[config.mk]
export PLATFORM = asap7
export DESIGN_NAME = uart_apb_regif_flat
export DESIGN_NICKNAME = d
export VERILOG_FILES = /design/src/rtl/uart_apb_regif_pkg.sv /design/src/rtl/uart_apb_regif_if.sv /design/src/rtl/uart_apb_regif.sv /design/src/flat_wrapper.sv
export SDC_FILE = /design/constraint.sdc
export NUM_CORES = 1
export LEC_CHECK = 0
export BUFFER_PORTS_ARGS = -buffer_cell BUFx2_ASAP7_75t_R
export CAP_MARGIN = 25
export CORE_ASPECT_RATIO = 1.1
export CORE_UTILIZATION = 50
export CORNER = BC
export CTS_CLUSTER_DIAMETER = 15
export DETAILED_ROUTE_END_ITERATION = 8
export GPL_TIMING_DRIVEN = 0
export HOLD_SLACK_MARGIN = 3.0
export PLACE_DENSITY = 0.76
export SYNTH_ARGS = -nofsm -noshare
export SYNTH_HDL_FRONTEND = slang
export SYNTH_SLANG_ARGS = --single-unit
[constraint.sdc]
# times in ps, capacitances in fF
create_clock -name pclk -period 210 [get_ports pclk]
set_input_delay 21 -clock pclk [delete_from_list [all_inputs] [get_ports pclk]]
set_output_delay 21 -clock pclk [all_outputs]
set_load 1 [all_outputs]
[src/rtl/uart_apb_regif_pkg.sv]
// Shared definitions for the UART APB register front-end: register offsets,
// FSM encoding, STATUS bit positions and configuration widths.
package uart_apb_regif_pkg;

    localparam int BAUD_W = 13;
    localparam int FRAC_W = 3;

    localparam logic [2:0] REG_TXDATA = 3'd0;
    localparam logic [2:0] REG_RXDATA = 3'd1;
    localparam logic [2:0] REG_CTRL1  = 3'd2;
    localparam logic [2:0] REG_CTRL2  = 3'd3;
    localparam logic [2:0] REG_STATUS = 3'd4;
    localparam logic [2:0] REG_CTRL3  = 3'd5;

    localparam int ST_TXRDY       = 0;
    localparam int ST_RXRDY       = 1;
    localparam int ST_PARITY_ERR  = 2;
    localparam int ST_OVERFLOW    = 3;
    localparam int ST_FRAMING_ERR = 4;

    typedef enum logic [1:0] {
        S_IDLE   = 2'd0,
        S_ACCESS = 2'd1,
        S_RDWAIT = 2'd2
    } state_t;

    // Offsets 6 and 7 are the only holes in the 3-bit register index space.
    function automatic logic reg_mapped(input logic [2:0] idx);
        return idx <= REG_CTRL3;
    endfunction

endpackage

[src/rtl/uart_apb_regif_if.sv]
// APB3 bus bundle between a master and the UART register front-end.
interface uart_apb_regif_if;

    // Handshake: a transfer is set up when psel=1 and penable=0; the master then
    // raises penable and holds all request fields until it samples pready=1 on a
    // rising clock edge, which completes the transfer (prdata/pslverr valid then).
    logic       psel;
    logic       penable;
    logic       pwrite;
    logic [4:0] paddr;
    logic [7:0] pwdata;
    logic [7:0] prdata;
    logic       pready;
    logic       pslverr;

    modport master (
        output psel, penable, pwrite, paddr, pwdata,
        input  prdata, pready, pslverr
    );

    modport slave (
        input  psel, penable, pwrite, paddr, pwdata,
        output prdata, pready, pslverr
    );

endinterface

[src/rtl/uart_apb_regif.sv]
// APB3 slave front-end for the UART core: drives the core's active-low strobes,
// holds the baud/frame configuration and returns RX data and status to the bus.
module uart_apb_regif
    import uart_apb_regif_pkg::*;
#(
    parameter bit                FIXEDMODE    = 1'b0,
    parameter logic [BAUD_W-1:0] BAUD_VALUE_P = 13'd1,
    parameter logic [FRAC_W-1:0] BAUD_FRAC_P  = 3'd0,
    parameter logic [2:0]        CFG_P        = 3'b001
) (
    input  logic              pclk,
    input  logic              presetn,
    uart_apb_regif_if.slave   apb,
    output logic              csn,
    output logic              wen,
    output logic              oen,
    output logic [7:0]        data_in,
    output logic [BAUD_W-1:0] baud_val,
    output logic [FRAC_W-1:0] baud_val_fraction,
    output logic              bit8,
    output logic              parity_en,
    output logic              odd_n_even,
    input  logic [7:0]        data_out,
    input  logic              txrdy,
    input  logic              rxrdy,
    input  logic              parity_err,
    input  logic              overflow,
    input  logic              framing_err,
    output state_t            dbg_state
);

    state_t            state, state_nxt;
    logic [2:0]        idx_q;
    logic              write_q;
    logic [7:0]        wdata_q;
    logic [7:0]        prdata_q;
    logic [BAUD_W-1:0] baud_q;
    logic [FRAC_W-1:0] frac_q;
    logic [2:0]        cfg_q;
    logic              csn_nxt, wen_nxt, oen_nxt;
    logic              setup, is_tx_wr, is_rx_rd, rx_rd_q, cfg_wr;
    logic [7:0]        status, rd_mux;
    logic              addr_lsb_unused;

    assign addr_lsb_unused = ^apb.paddr[1:0];

    assign setup    = apb.psel & ~apb.penable;
    assign is_tx_wr = apb.pwrite  && (apb.paddr[4:2] == REG_TXDATA);
    assign is_rx_rd = !apb.pwrite && (apb.paddr[4:2] == REG_RXDATA);
    assign rx_rd_q  = !write_q && (idx_q == REG_RXDATA);
    assign cfg_wr   = (state == S_ACCESS) && write_q && !FIXEDMODE;

    always_comb begin
        status                 = '0;
        status[ST_TXRDY]       = txrdy;
        status[ST_RXRDY]       = rxrdy;
        status[ST_PARITY_ERR]  = parity_err;
        status[ST_OVERFLOW]    = overflow;
        status[ST_FRAMING_ERR] = framing_err;
    end

    always_comb begin
        rd_mux = '0;
        case (idx_q)
            REG_CTRL1:  rd_mux = baud_q[7:0];
            REG_CTRL2:  rd_mux = {baud_q[BAUD_W-1:8], cfg_q};
            REG_STATUS: rd_mux = status;
            REG_CTRL3:  rd_mux = {5'b0, frac_q};
            default:    rd_mux = '0;
        endcase
    end

    // Strobes are registered from the setup decode so they are low for exactly
    // the ACCESS cycle and return high on every other path.
    always_comb begin
        state_nxt   = state;
        csn_nxt     = 1'b1;
        wen_nxt     = 1'b1;
        oen_nxt     = 1'b1;
        apb.pready  = 1'b0;
        apb.pslverr = 1'b0;
        apb.prdata  = '0;
        case (state)
            S_IDLE: begin
                if (setup) begin
                    state_nxt = S_ACCESS;
                    csn_nxt   = !(is_tx_wr || is_rx_rd);
                    wen_nxt   = !is_tx_wr;
                    oen_nxt   = !is_rx_rd;
                end
            end
            S_ACCESS: begin
                if (rx_rd_q) begin
                    state_nxt = S_RDWAIT;
                end else begin
                    state_nxt   = S_IDLE;
                    apb.pready  = 1'b1;
                    apb.pslverr = !reg_mapped(idx_q);
                    if (!write_q) apb.prdata = rd_mux;
                end
            end
            S_RDWAIT: begin
                state_nxt  = S_IDLE;
                apb.pready = 1'b1;
                apb.prdata = prdata_q;
            end
            default: state_nxt = S_IDLE;
        endcase
    end

    always_ff @(posedge pclk or negedge presetn) begin
        if (!presetn) state <= S_IDLE;
        else          state <= state_nxt;
    end

    always_ff @(posedge pclk or negedge presetn) begin
        if (!presetn) begin
            csn      <= 1'b1;
            wen      <= 1'b1;
            oen      <= 1'b1;
            data_in  <= '0;
            idx_q    <= '0;
            write_q  <= 1'b0;
            wdata_q  <= '0;
            prdata_q <= '0;
        end else begin
            csn <= csn_nxt;
            wen <= wen_nxt;
            oen <= oen_nxt;
            if (state == S_IDLE && setup) begin
                idx_q   <= apb.paddr[4:2];
                write_q <= apb.pwrite;
                wdata_q <= apb.pwdata;
                if (is_tx_wr) data_in <= apb.pwdata;
            end
            if (state == S_ACCESS && rx_rd_q) prdata_q <= data_out;
        end
    end

    // With FIXEDMODE set the write enable is constant 0, so these hold the *_P values.
    always_ff @(posedge pclk or negedge presetn) begin
        if (!presetn) begin
            baud_q <= BAUD_VALUE_P;
            frac_q <= BAUD_FRAC_P;
            cfg_q  <= CFG_P;
        end else if (cfg_wr) begin
            case (idx_q)
                REG_CTRL1: baud_q[7:0] <= wdata_q;
                REG_CTRL2: begin
                    baud_q[BAUD_W-1:8] <= wdata_q[7:3];
                    cfg_q              <= wdata_q[2:0];
                end
                REG_CTRL3: frac_q <= wdata_q[FRAC_W-1:0];
                default: ;
            endcase
        end
    end

    assign baud_val          = baud_q;
    assign baud_val_fraction = frac_q;
    assign bit8              = cfg_q[0];
    assign parity_en         = cfg_q[1];
    assign odd_n_even        = cfg_q[2];
    assign dbg_state         = state;

endmodule
[src/flat_wrapper.sv]
// flat-port wrapper written by rule: the top's interface ports become plain ports
module uart_apb_regif_flat import uart_apb_regif_pkg::*;
#(
    parameter bit                FIXEDMODE    = 1'b0,
    parameter logic [BAUD_W-1:0] BAUD_VALUE_P = 13'd1,
    parameter logic [FRAC_W-1:0] BAUD_FRAC_P  = 3'd0,
    parameter logic [2:0]        CFG_P        = 3'b001
)
  (pclk, presetn, csn, wen, oen, data_in, baud_val, baud_val_fraction, bit8, parity_en, odd_n_even, data_out, txrdy, rxrdy, parity_err, overflow, framing_err, dbg_state, apb_psel, apb_penable, apb_pwrite, apb_paddr, apb_pwdata, apb_prdata, apb_pready, apb_pslverr);
  uart_apb_regif_if apb_i ();
  input  logic pclk;
  input  logic presetn;
  output logic csn;
  output logic wen;
  output logic oen;
  output logic [7:0] data_in;
  output logic [BAUD_W-1:0] baud_val;
  output logic [FRAC_W-1:0] baud_val_fraction;
  output logic bit8;
  output logic parity_en;
  output logic odd_n_even;
  input  logic [7:0] data_out;
  input  logic txrdy;
  input  logic rxrdy;
  input  logic parity_err;
  input  logic overflow;
  input  logic framing_err;
  output state_t dbg_state;
  input wire logic [$bits(apb_i.psel)-1:0] apb_psel;
  input wire logic [$bits(apb_i.penable)-1:0] apb_penable;
  input wire logic [$bits(apb_i.pwrite)-1:0] apb_pwrite;
  input wire logic [$bits(apb_i.paddr)-1:0] apb_paddr;
  input wire logic [$bits(apb_i.pwdata)-1:0] apb_pwdata;
  output wire logic [$bits(apb_i.prdata)-1:0] apb_prdata;
  output wire logic [$bits(apb_i.pready)-1:0] apb_pready;
  output wire logic [$bits(apb_i.pslverr)-1:0] apb_pslverr;
  assign apb_i.psel = apb_psel;
  assign apb_i.penable = apb_penable;
  assign apb_i.pwrite = apb_pwrite;
  assign apb_i.paddr = apb_paddr;
  assign apb_i.pwdata = apb_pwdata;
  assign apb_prdata = apb_i.prdata;
  assign apb_pready = apb_i.pready;
  assign apb_pslverr = apb_i.pslverr;
  uart_apb_regif #(.FIXEDMODE(FIXEDMODE), .BAUD_VALUE_P(BAUD_VALUE_P), .BAUD_FRAC_P(BAUD_FRAC_P), .CFG_P(CFG_P)) u_core (.pclk(pclk), .presetn(presetn), .apb(apb_i), .csn(csn), .wen(wen), .oen(oen), .data_in(data_in), .baud_val(baud_val), .baud_val_fraction(baud_val_fraction), .bit8(bit8), .parity_en(parity_en), .odd_n_even(odd_n_even), .data_out(data_out), .txrdy(txrdy), .rxrdy(rxrdy), .parity_err(parity_err), .overflow(overflow), .framing_err(framing_err), .dbg_state(dbg_state));
endmodule
# After elaboration in Yosys (flattened, before gate mapping)
# Cells that the tools add are included.
totals:
  out_inout_bits: 42
  reg_bits: 52
  wordCells: 61
  input_bits: 31
classes:
  n_mux: 17
  n_eq_ne: 9
  n_reduce_logical: 19
  n_lt_le_gt_ge: 1
  bitwise: 2
op_table:
  columns: ["operator", "count"]
  rows:
  - ["$pmux W8 S4", 1]
  - ["$mux W8", 2]
  - ["$pmux W8 S2", 1]
  - ["$mux W1", 9]
  - ["$reduce_and A2 Y1", 4]
  - ["$eq A3 B1 Y1 const B", 2]
  - ["$eq A3 B2 Y1 const B", 2]
  - ["$eq A3 B3 Y1 const B", 2]
  - ["$logic_and A1 B1 Y1", 6]
  - ["$logic_not A1 Y1", 6]
  - ["$mux W2", 2]
  - ["$pmux W2 S2", 1]
  - ["$le A3 B3 Y1 const B", 1]
  - ["$logic_not A3 Y1", 1]
  - ["$eq A2 B1 Y1 const B", 1]
  - ["$eq A2 B2 Y1 const B", 1]
  - ["$logic_not A2 Y1", 1]
  - ["$ne A2 B1 Y1 const B", 1]
  - ["$pmux W1 S2", 1]
  - ["$and A1 B1 Y1", 1]
  - ["$logic_or A1 B1 Y1", 1]
  - ["$not A1 Y1", 1]

# Longest topological paths before layout
# Gate-level depths: netlist of run 1.
logic_depth:
  ltp_word: 6
  ltp_mapped: 7
  depth_no_buf: 5

# Worst setup path before layout of run 1
# Ideal clock, no wire load.
synth_path:
  kind: "reg-to-output"
  from: "register u_core.idx_q[0]"
  to: "output port apb_prdata[0]"
  arrival_ps: 151.7
  slack_ps: 37.3
  t_required_ps: 189.0
  n_path_buf: 1
  stages_incl_launch_ff: 6
  cell_sequence: "DFFASRHQNx1 -> BUFx2 -> AND2x2 -> AO21x1 -> AO32x1 -> AO32x1"
synth_between:
  elab_chain_len: 5
  elab_cells_between_ends: 10
  classes_between: "eq/ne: 5; mux: 4; reduce/logical: 1"
synth_rtl:
  columns: ["item", "line", "text"]
  rows:
  - ["from (decl)", "uart_apb_regif.sv:33", "logic [2:0] idx_q;"]
  - ["from (signal assigned)", "uart_apb_regif.sv:131", "idx_q <= apb.paddr[4:2];"]
  - ["$eq A3 B3 Y1 or $eq A3 B2 Y1 (tied branches)", "uart_apb_regif.sv:64", "case (idx_q)"]
  - ["$pmux W8 S4", "uart_apb_regif.sv:64", null]
  - ["$mux W8", "uart_apb_regif.sv:99", "if (!write_q) apb.prdata = rd_mux;"]
  - ["$mux W8 *", "uart_apb_regif.sv:93", "if (rx_rd_q) begin"]
  - ["$pmux W8 S2 *", "uart_apb_regif.sv:83", "case (state)"]
  - ["to (decl)", "flat_wrapper.sv:34", "output wire logic [$bits(apb_i.prdata)-1:0] apb_prdata;"]
# Every way passes the cells marked *; elsewhere a longest branch is shown, timed or not.

# Worst setup path after layout of run 1
layout_path:
  from: "register u_core.idx_q[0]"
  to: "output port apb_prdata[2]"
# The elaborated chain is that of the path after synthesis.

==> results.toml, run 1 <==
[yosys]
synth_top_area_frac = 0.516
synth_area_per_cell_um2 = 0.144
synth_area_um2 = 38.2
synth_comb_area_leader = "simple AND/OR/NAND/NOR gates"
synth_compound_area_frac = 0.185
synth-main-ff-cell = "DFFASRHQNx1"
ys_seq_area_frac = 0.516
synthTopCellsByCount = "DFFASRHQNx1 (52), INVx1 (46), AO21x1 (26), NAND2x1 (23), AND2x2 (18)"
postSynth.asyncResetShare = 1.00
synth_cells = 265
ys_seq_elements = 52
synthTopCellsByArea = "DFFASRHQNx1 (52%), AO21x1 (6.0%), INVx1 (5.3%)"
synth-simple-area-share = 0.204
synth_xor_area_frac = 0.00420
ys_warn_count = 1
synthAdderAreaFrac = 0
yosys.area.top_type = "DFFASRHQNx1"
synth_cell_types = 30
synth_most_common_cell = "DFFASRHQNx1"

[timing]
timing.final.ws_setup_ps = -26.1
fmax_mhz = 4230
finalClockSkew_ps = 4.83
maxSlewViolCount = 0
finalCritPeriodShare = 1.12
slew_headroom = 0.433
setup_violations = 9
hold_viol = 0
finalCriticalPeriod_ps = 236
hold_ws_ps = 5.44
worstMarginPinSlew_ps = 181
rsz0062_at_grt = "yes"

[layout]
fin_nets = 473
regArea_um2 = 19.7
syn_to_final_growth_pct = 36.6
fillers = 420
fin_util = 0.709
final_area_um2 = 52.2
num_antenna_cells = 0
multi_input_area_um2 = 15.1
drive_gt1_frac = 0.422

[cts]
cts_tree = "built"
cts-root-buf = "BUFx2"
cts_buffer_depth = 2
clk_pin_slew_ps = 34
numCtsBuffers = 5
cts_sinks = 52
clk_latency_ps = 43
htreeDepth = 2

[power]
ir_drop_v = 0.00576
power_density_nw_per_um2 = 25100
p_leak_nw = 25.9
p_total_mw = 1.31

[routing]
first_pass_iters = 3
top_layer_used = "M5"
routed_wl_um = 813
route.m4.wl_um = 79
vias = 3015
drtIter0Drc = 59
avgViaCountPerCell = 5.92
drc = 0
ant_nets = 0
wl_per_cell_um = 1.60
wl_m2_um = 284
route.m3.wl_um = 413

[critical_path]
critPathCaptureType = "output pin"
required_ps = 189
rr_startpoint = "u_core.idx_q[0]"
setup.worst_path.class = "register to output pin"
cp-start-kind = "register"
critPathMaxFanout = 2
rr_worst_depth = 7
timing.rr.end = "u_core.prdata_q[5]"
r2r_slack_ps = 7
worstPathArrival_ps = 215

[die]
io_pins = 73
die_h_um = 11.2
rows = 33
die_area_um2 = 115
start_util = 0.519
die-width_um = 10.3
placeableCoreArea_um2 = 73.6

[place]
gp_congestion = 0.525
dp_hpwl_um = 591
dpl_worst_slack_ps = 9.30
port_buffers = 70
dpl_cell_area_um2 = 47.5

[global_route]
grt_pass1_vias = 2874
grt_overflow = 0
grt_first_pass_wirelength_um = 1310
grt_max_degree = 53
grt_usage = 0.0885

[run]
max-cap-violations = 0

[status]
status = "finished, violations left"
violations = "negative setup slack"

[hold_path]
hold_class = "input port to async pin"
## how the worst max path moves through the flow
stage	startpoint	to	slack (ps)	depth (start not counted)
2_1_floorplan	u_core.idx_q[0]	apb_prdata[0]	37	5
3_3_place_gp	u_core.idx_q[0]	apb_prdata[0]	11	6
3_5_place_dp	u_core.idx_q[0]	apb_prdata[0]	9	6
4_1_cts	u_core.idx_q[0]	apb_prdata[2]	-24	7
5_1_grt	u_core.idx_q[0]	apb_prdata[2]	-32	7
6_report	u_core.idx_q[0]	apb_prdata[2]	-26	7
## stage by stage
stage	setup TNS [ps]	cells
finish	-158	509
CTS	-149	500
floorplan	0	316
global placement	0	452
detailed placement	0	452
global route	-223	509
## what timing repair did
item                                    CTS  global route
setup buffers                             6             5
endpoints found under the setup margin    9            17
pin swaps                                 2             3
resized for setup                        11             0
hold buffers                             34             4
hold endpoints to repair                 30             4
cloned                                    0             0
## area by class of cell
cell class / count / area share
plain buffers: 9 / 0.0229
clock buffers: 7 / 0.0117
clock inverters: 1 / 0.00168
inverters: 50 / 0.0455
multi-input cells: 153 / 0.289
flip-flops and latches: 52 / 0.378
well taps: 66 / 0.0369
tie cells: 52 / 0.0436
repair buffers: 119 / 0.171
## registers in the layout (all words and copies together) (netlist names), 2 cells and up
signal,cells
u_core.baud_val_fraction,3
u_core.baud_val,13
u_core.dbg_state,2
u_core.wdata_q,8
u_core.data_in,8
u_core.cfg_q,3
u_core.idx_q,3
u_core.prdata_q,8
## worst max-delay path: stages, from the launching register on
cell         delay, ps
DFFASRHQNx1         54
BUFx3               21
BUFx6f              13
AND2x4              12
AO21x1              15
AO32x1              21
AO32x1              23
BUFx3               13
## logic make-up after synthesis
family          Yosys count
other cells               1
compound gates           70
buf+inv                  59
xor+xnor                  1
flops                    52
simple gates             82
## routing by layer
metal / vias up / track usage
M1: 1171 / -
M2: 1613 / 0.177
M3: 192 / 0.192
M4: 39 / 0.0313
M5: 0 / 0.0306
M6: 0 / 0
M7: - / 0
## placed cells by master (no fill, tap or decap), drive strengths merged
| cell | instances |
|---|---|
| AND2 | 19 |
| AND3 | 16 |
| AND4 | 1 |
| AND5 | 3 |
| AO21 | 35 |
| AO32 | 13 |
| AOI21 | 8 |
| BUF | 135 |
| DFFASRHQN | 52 |
| INV | 51 |
| NAND2 | 23 |
| NOR2 | 15 |
| OA21 | 13 |
| OA211 | 1 |
| OR3 | 1 |
| OR4 | 2 |
| OR5 | 2 |
| TIEHI | 52 |
| XOR2 | 1 |
## where the power goes
part | switching [mW] | internal, mW | total (mW)
registers | 0.0856 | 0.507 | 0.593
clock network | 0.118 | 0.0635 | 0.181
logic | 0.240 | 0.296 | 0.537
No activity file was read; power rests on OpenSTA's default activity.
==> run 2, diff against run 1 <==
--- a/config.mk
+++ b/config.mk
@@ -15,6 +15,7 @@
 export GPL_TIMING_DRIVEN = 0
 export HOLD_SLACK_MARGIN = 3.0
 export PLACE_DENSITY = 0.76
+export SETUP_SLACK_MARGIN = 2.0
 export SYNTH_ARGS = -nofsm -noshare
 export SYNTH_HDL_FRONTEND = slang
 export SYNTH_SLANG_ARGS = --single-unit
==> run 2 against run 1 <==
The run still ends with negative setup slack unresolved; count of clock-buffer cells in the layout unchanged; sequential share of layout area did not move; largest power group unchanged; sequential power about the same; combinational power hardly changed; highest routed layer unchanged; first-iteration DRC count unchanged; critical path depth is the same; die area did not move; cell area unchanged; clock skew about the same; register-to-register slack about the same.
==> results.toml, run 2 (synthesis gave the netlist of run 1 again) <==
[status]
status = "finished, violations left"
violations = "negative setup slack"

[layout]
fillers = 420
multi_input_area_um2 = 15.1
final_area_um2 = 52.2
fin_nets = 473
layout_common_cells = "BUFx2 (113), DFFASRHQNx1 (52), TIEHIx1 (52)"
largest_reg_flops = 13
syn_to_final_growth_pct = 36.6
final_common_cell = "BUFx2"
fin_util = 0.709
drive_gt1_frac = 0.422
regArea_um2 = 19.7
num_antenna_cells = 0

[cts]
cts-root-buf = "BUFx2"
htreeDepth = 2
clk_latency_ps = 43
cts_tree = "built"
cts_sinks = 52
numCtsBuffers = 5
cts_buffer_depth = 2
clk_pin_slew_ps = 34

[critical_path]
cp_cell_sequence = "BUFx3 -> BUFx6f -> AND2x4 -> AO21x1 -> AO32x1 -> AO32x1 -> BUFx3"
worstPathArrival_ps = 214
rr_startpoint = "u_core.idx_q[0]"
required_ps = 189
r2r_slack_ps = 7
cp-start-kind = "register"
setup.worst_path.class = "register to output pin"
critPathCaptureType = "output pin"
critPathMaxFanout = 2
timing.rr.end = "u_core.prdata_q[5]"
crit_family = "compound AO/OA/AOI/OAI gates"
rr_worst_depth = 7
slowest_stage = "DFFASRHQNx1"
max_stage_delay_ps = 53
worst-path-buf-inv = 3

[timing]
setup_violations = 9
fin_tns_setup_ps = -153
finalClockSkew_ps = 4.83
fmax_mhz = 4250
worstMarginPinSlew_ps = 181
hold_viol = 0
finalCritPeriodShare = 1.12
finalCriticalPeriod_ps = 235
rsz0062_at_grt = "yes"
timing.final.ws_setup_ps = -25.3
maxSlewViolCount = 0
slew_headroom = 0.434

[global_route]
grt_overflow = 0
grt_first_pass_wirelength_um = 1310
grt_usage = 0.0884
grt_max_degree = 53
grt_pass1_vias = 2876

[die]
rows = 33
die-width_um = 10.3
die_area_um2 = 115
die_h_um = 11.2
io_pins = 73
placeableCoreArea_um2 = 73.6
start_util = 0.519

[power]
power_density_nw_per_um2 = 25100
p_leak_nw = 25.9
ir_drop_v = 0.00576

[routing]
ant_nets = 0
avgViaCountPerCell = 5.92
drtIter0Drc = 59
routed_wl_um = 813
wl_per_cell_um = 1.60
drc = 0
first_pass_iters = 3
vias = 3011

[place]
dp_hpwl_um = 591
dpl_worst_slack_ps = 9.30
port_buffers = 70
gp_congestion = 0.525
dpl_cell_area_um2 = 47.5

[run]
max-cap-violations = 0

[hold_path]
hold_class = "input port to async pin"
## run 2: cell counts in the layout (fill, tap and decap cells not counted)
Identical to the previous run, type by type.
## run 2: power breakdown
part / switching, mW / total (mW) / internal [mW]
logic: 0.240 / 0.537 / 0.296
clock network: 0.118 / 0.181 / 0.0635
registers: 0.0856 / 0.593 / 0.507
total: 0.444 / 1.31 / 0.867
## run 2: final cells by class
class | count | share of cell area
Clock inverter | 1 | 0.00168
Tie cell | 52 | 0.0436
Buffer | 9 | 0.0229
Multi-Input combinational cell | 153 | 0.289
Timing Repair Buffer | 119 | 0.171
Tap cell | 66 | 0.0369
Inverter | 50 | 0.0455
Clock buffer | 7 | 0.0117
Sequential cell | 52 | 0.378
## run 2: repair_timing
action | in CTS | in global routing
pin swaps | 3 | 2
endpoints found under the hold margin | 30 | 4
setup buffers | 6 | 5
endpoints found under the setup margin | 9 | 17
resized for setup | 11 | 0
hold buffers | 34 | 4
## run 2: worst max-delay path by stage
stage,start,endpoint,cells after the start
2_1_floorplan,u_core.idx_q[0],apb_prdata[0],5
3_3_place_gp,u_core.idx_q[0],apb_prdata[0],6
3_5_place_dp,u_core.idx_q[0],apb_prdata[0],6
4_1_cts,u_core.idx_q[0],apb_prdata[2],7
5_1_grt,u_core.idx_q[0],apb_prdata[2],7
6_report,u_core.idx_q[0],apb_prdata[2],7
## run 2: per-stage QoR
step / hold WS, ps / instances / power [mW]
after floorplan: -4.79 / 316 / 0.946
after global placement: 35.7 / 452 / 1.10
after detailed placement: 35.9 / 452 / 1.11
after CTS: 3.02 / 500 / 1.31
after global routing: 5.29 / 509 / 1.36
final: 5.40 / 509 / 1.31
## run 2: metal layers
layer	GRT usage	wire, um	share of wire
M2	0.177	282	0.35
M3	0.192	413	0.51
M4	0.0313	81	0.10
M5	0.0306	35	0.043
M6	0	0	0
M7	0	0	0
==> run 3, diff against run 2 <==
--- a/config.mk
+++ b/config.mk
@@ -16,6 +16,7 @@
 export HOLD_SLACK_MARGIN = 3.0
 export PLACE_DENSITY = 0.76
 export SETUP_SLACK_MARGIN = 2.0
+export SKIP_CTS_REPAIR_TIMING = 1
 export SYNTH_ARGS = -nofsm -noshare
 export SYNTH_HDL_FRONTEND = slang
 export SYNTH_SLANG_ARGS = --single-unit
==> run 3 against run 2 <==
The flow still finishes with violations (negative setup slack); final cell count down 0.59%; utilization down 0.38 points; register-to-register slack better by 2 ps; clock skew up 0.23 ps; fmax down 2.5%; sequential power about the same; total power up 0.24%; hold slack worse by 3.8 ps; via count down 0.63%; setup slack worse by 6.0 ps; critical path depth down 1; largest cell class unchanged; highest routed layer unchanged.
==> results.toml, run 3 (synthesis gave the netlist of run 1 again) <==
[routing]
drc = 0
vias = 2992
wl_m2_um = 277
first_pass_iters = 4
route.m3.wl_um = 418
routed_wl_um = 807
avgViaCountPerCell = 5.91
wl_per_cell_um = 1.59
drtIter0Drc = 63
route.m4.wl_um = 79
top_layer_used = "M5"
ant_nets = 0

[critical_path]
cp-start-kind = "register"
timing.rr.end = "u_core.baud_val[11]"
worstPathArrival_ps = 220
rr_worst_depth = 5
rr_startpoint = "u_core.idx_q[0]"
required_ps = 189
critPathCaptureType = "output pin"
setup.worst_path.class = "register to output pin"
critPathMaxFanout = 6
r2r_slack_ps = 9

[cts]
cts_sinks = 52
clk_pin_slew_ps = 35
cts-root-buf = "BUFx2"
numCtsBuffers = 5
htreeDepth = 2
cts_buffer_depth = 2
clk_latency_ps = 43
cts_tree = "built"

[timing]
fmax_mhz = 4140
worstMarginPinSlew_ps = 199
hold_ws_ps = 1.56
setup_violations = 9
finalCritPeriodShare = 1.15
slew_headroom = 0.379
finalCriticalPeriod_ps = 241
fin_tns_setup_ps = -234
finalClockSkew_ps = 5.06
maxSlewViolCount = 0
timing.final.ws_setup_ps = -31.3
hold_viol = 0
rsz0062_at_grt = "yes"

[die]
die-width_um = 10.3
io_pins = 73
rows = 33
start_util = 0.519
die_area_um2 = 115
placeableCoreArea_um2 = 73.6
die_h_um = 11.2

[global_route]
grt_max_degree = 53
grt_usage = 0.0836
grt_first_pass_wirelength_um = 1230
grt_pass1_vias = 2671
grt_overflow = 0

[layout]
fin_nets = 470
num_antenna_cells = 0
layout_common_cells = "BUFx2 (111), DFFASRHQNx1 (52), TIEHIx1 (52)"
drive_gt1_frac = 0.420
largest_reg_flops = 13
fin_util = 0.705
final_common_cell = "BUFx2"
fillers = 437
syn_to_final_growth_pct = 35.8

[hold_path]
hold_class = "input port to async pin"

[place]
port_buffers = 70
dp_hpwl_um = 591
gp_congestion = 0.525

[power]
p_total_mw = 1.31
ir_drop_v = 0.00574
power_density_nw_per_um2 = 25300
p_leak_nw = 25.5

[status]
violations = "negative setup slack"
status = "finished, violations left"

[run]
max-cap-violations = 0
[run 3: cell types whose count changed in the layout (fill, tap and decap cells not counted), sizes merged]
cell	change
BUF	-3
[run 3: where the power goes]
group / leakage, nW / total [mW] / internal (mW) / switching, mW
sequential: 5.96 / 0.596 / 0.507 / 0.0890
clock: 0.478 / 0.182 / 0.0635 / 0.119
combinational: 19.1 / 0.535 / 0.298 / 0.237
[run 3: routing by layer]
metal | vias up | track usage
M3 | 188 | 0.180
M5 | 0 | 0.0298
M6 | 0 | 0
M2 | 1599 | 0.167
M4 | 40 | 0.0313
M1 | 1165 | -
M7 | - | 0
[run 3: worst max-delay path: stages (launching register included)]
cell	delay, ps
DFFASRHQNx1	65
BUFx6f	23
AND2x4	13
AO21x1	15
AO32x1	23
AO32x1	22
BUFx3	13
[run 3: final cells by class]
cell class	instances	area, um^2	area share
Sequential cell	52	19.7	0.380
Multi-Input combinational cell	153	15.1	0.291
Timing Repair Buffer	116	8.63	0.166
Inverter	50	2.39	0.0461
Tie cell	52	2.27	0.0438
Tap cell	66	1.92	0.0371
Buffer	9	1.18	0.0228
Clock buffer	7	0.612	0.0118
Clock inverter	1	0.0875	0.00169
[run 3: per-stage QoR]
stage                     cell area (um^2)  setup slack [ps]  instances
after floorplan                       40.4              37.3        316
after global placement                47.5              11.3        452
after detailed placement              47.5              9.30        452
after CTS                             48.2             -43.2        460
after global routing                  51.9             -37.1        506
final                                 51.9             -31.3        506
[run 3: worst max-delay path by stage]
stage	startpoint	to	slack [ps]	cells past startpoint
finish	u_core.idx_q[0]	apb_prdata[0]	-31	6
global route	u_core.idx_q[0]	apb_prdata[3]	-37	6
CTS	u_core.idx_q[0]	apb_prdata[0]	-43	6
detailed placement	u_core.idx_q[0]	apb_prdata[0]	9	6
global placement	u_core.idx_q[0]	apb_prdata[0]	11	6
floorplan	u_core.idx_q[0]	apb_prdata[0]	37	5
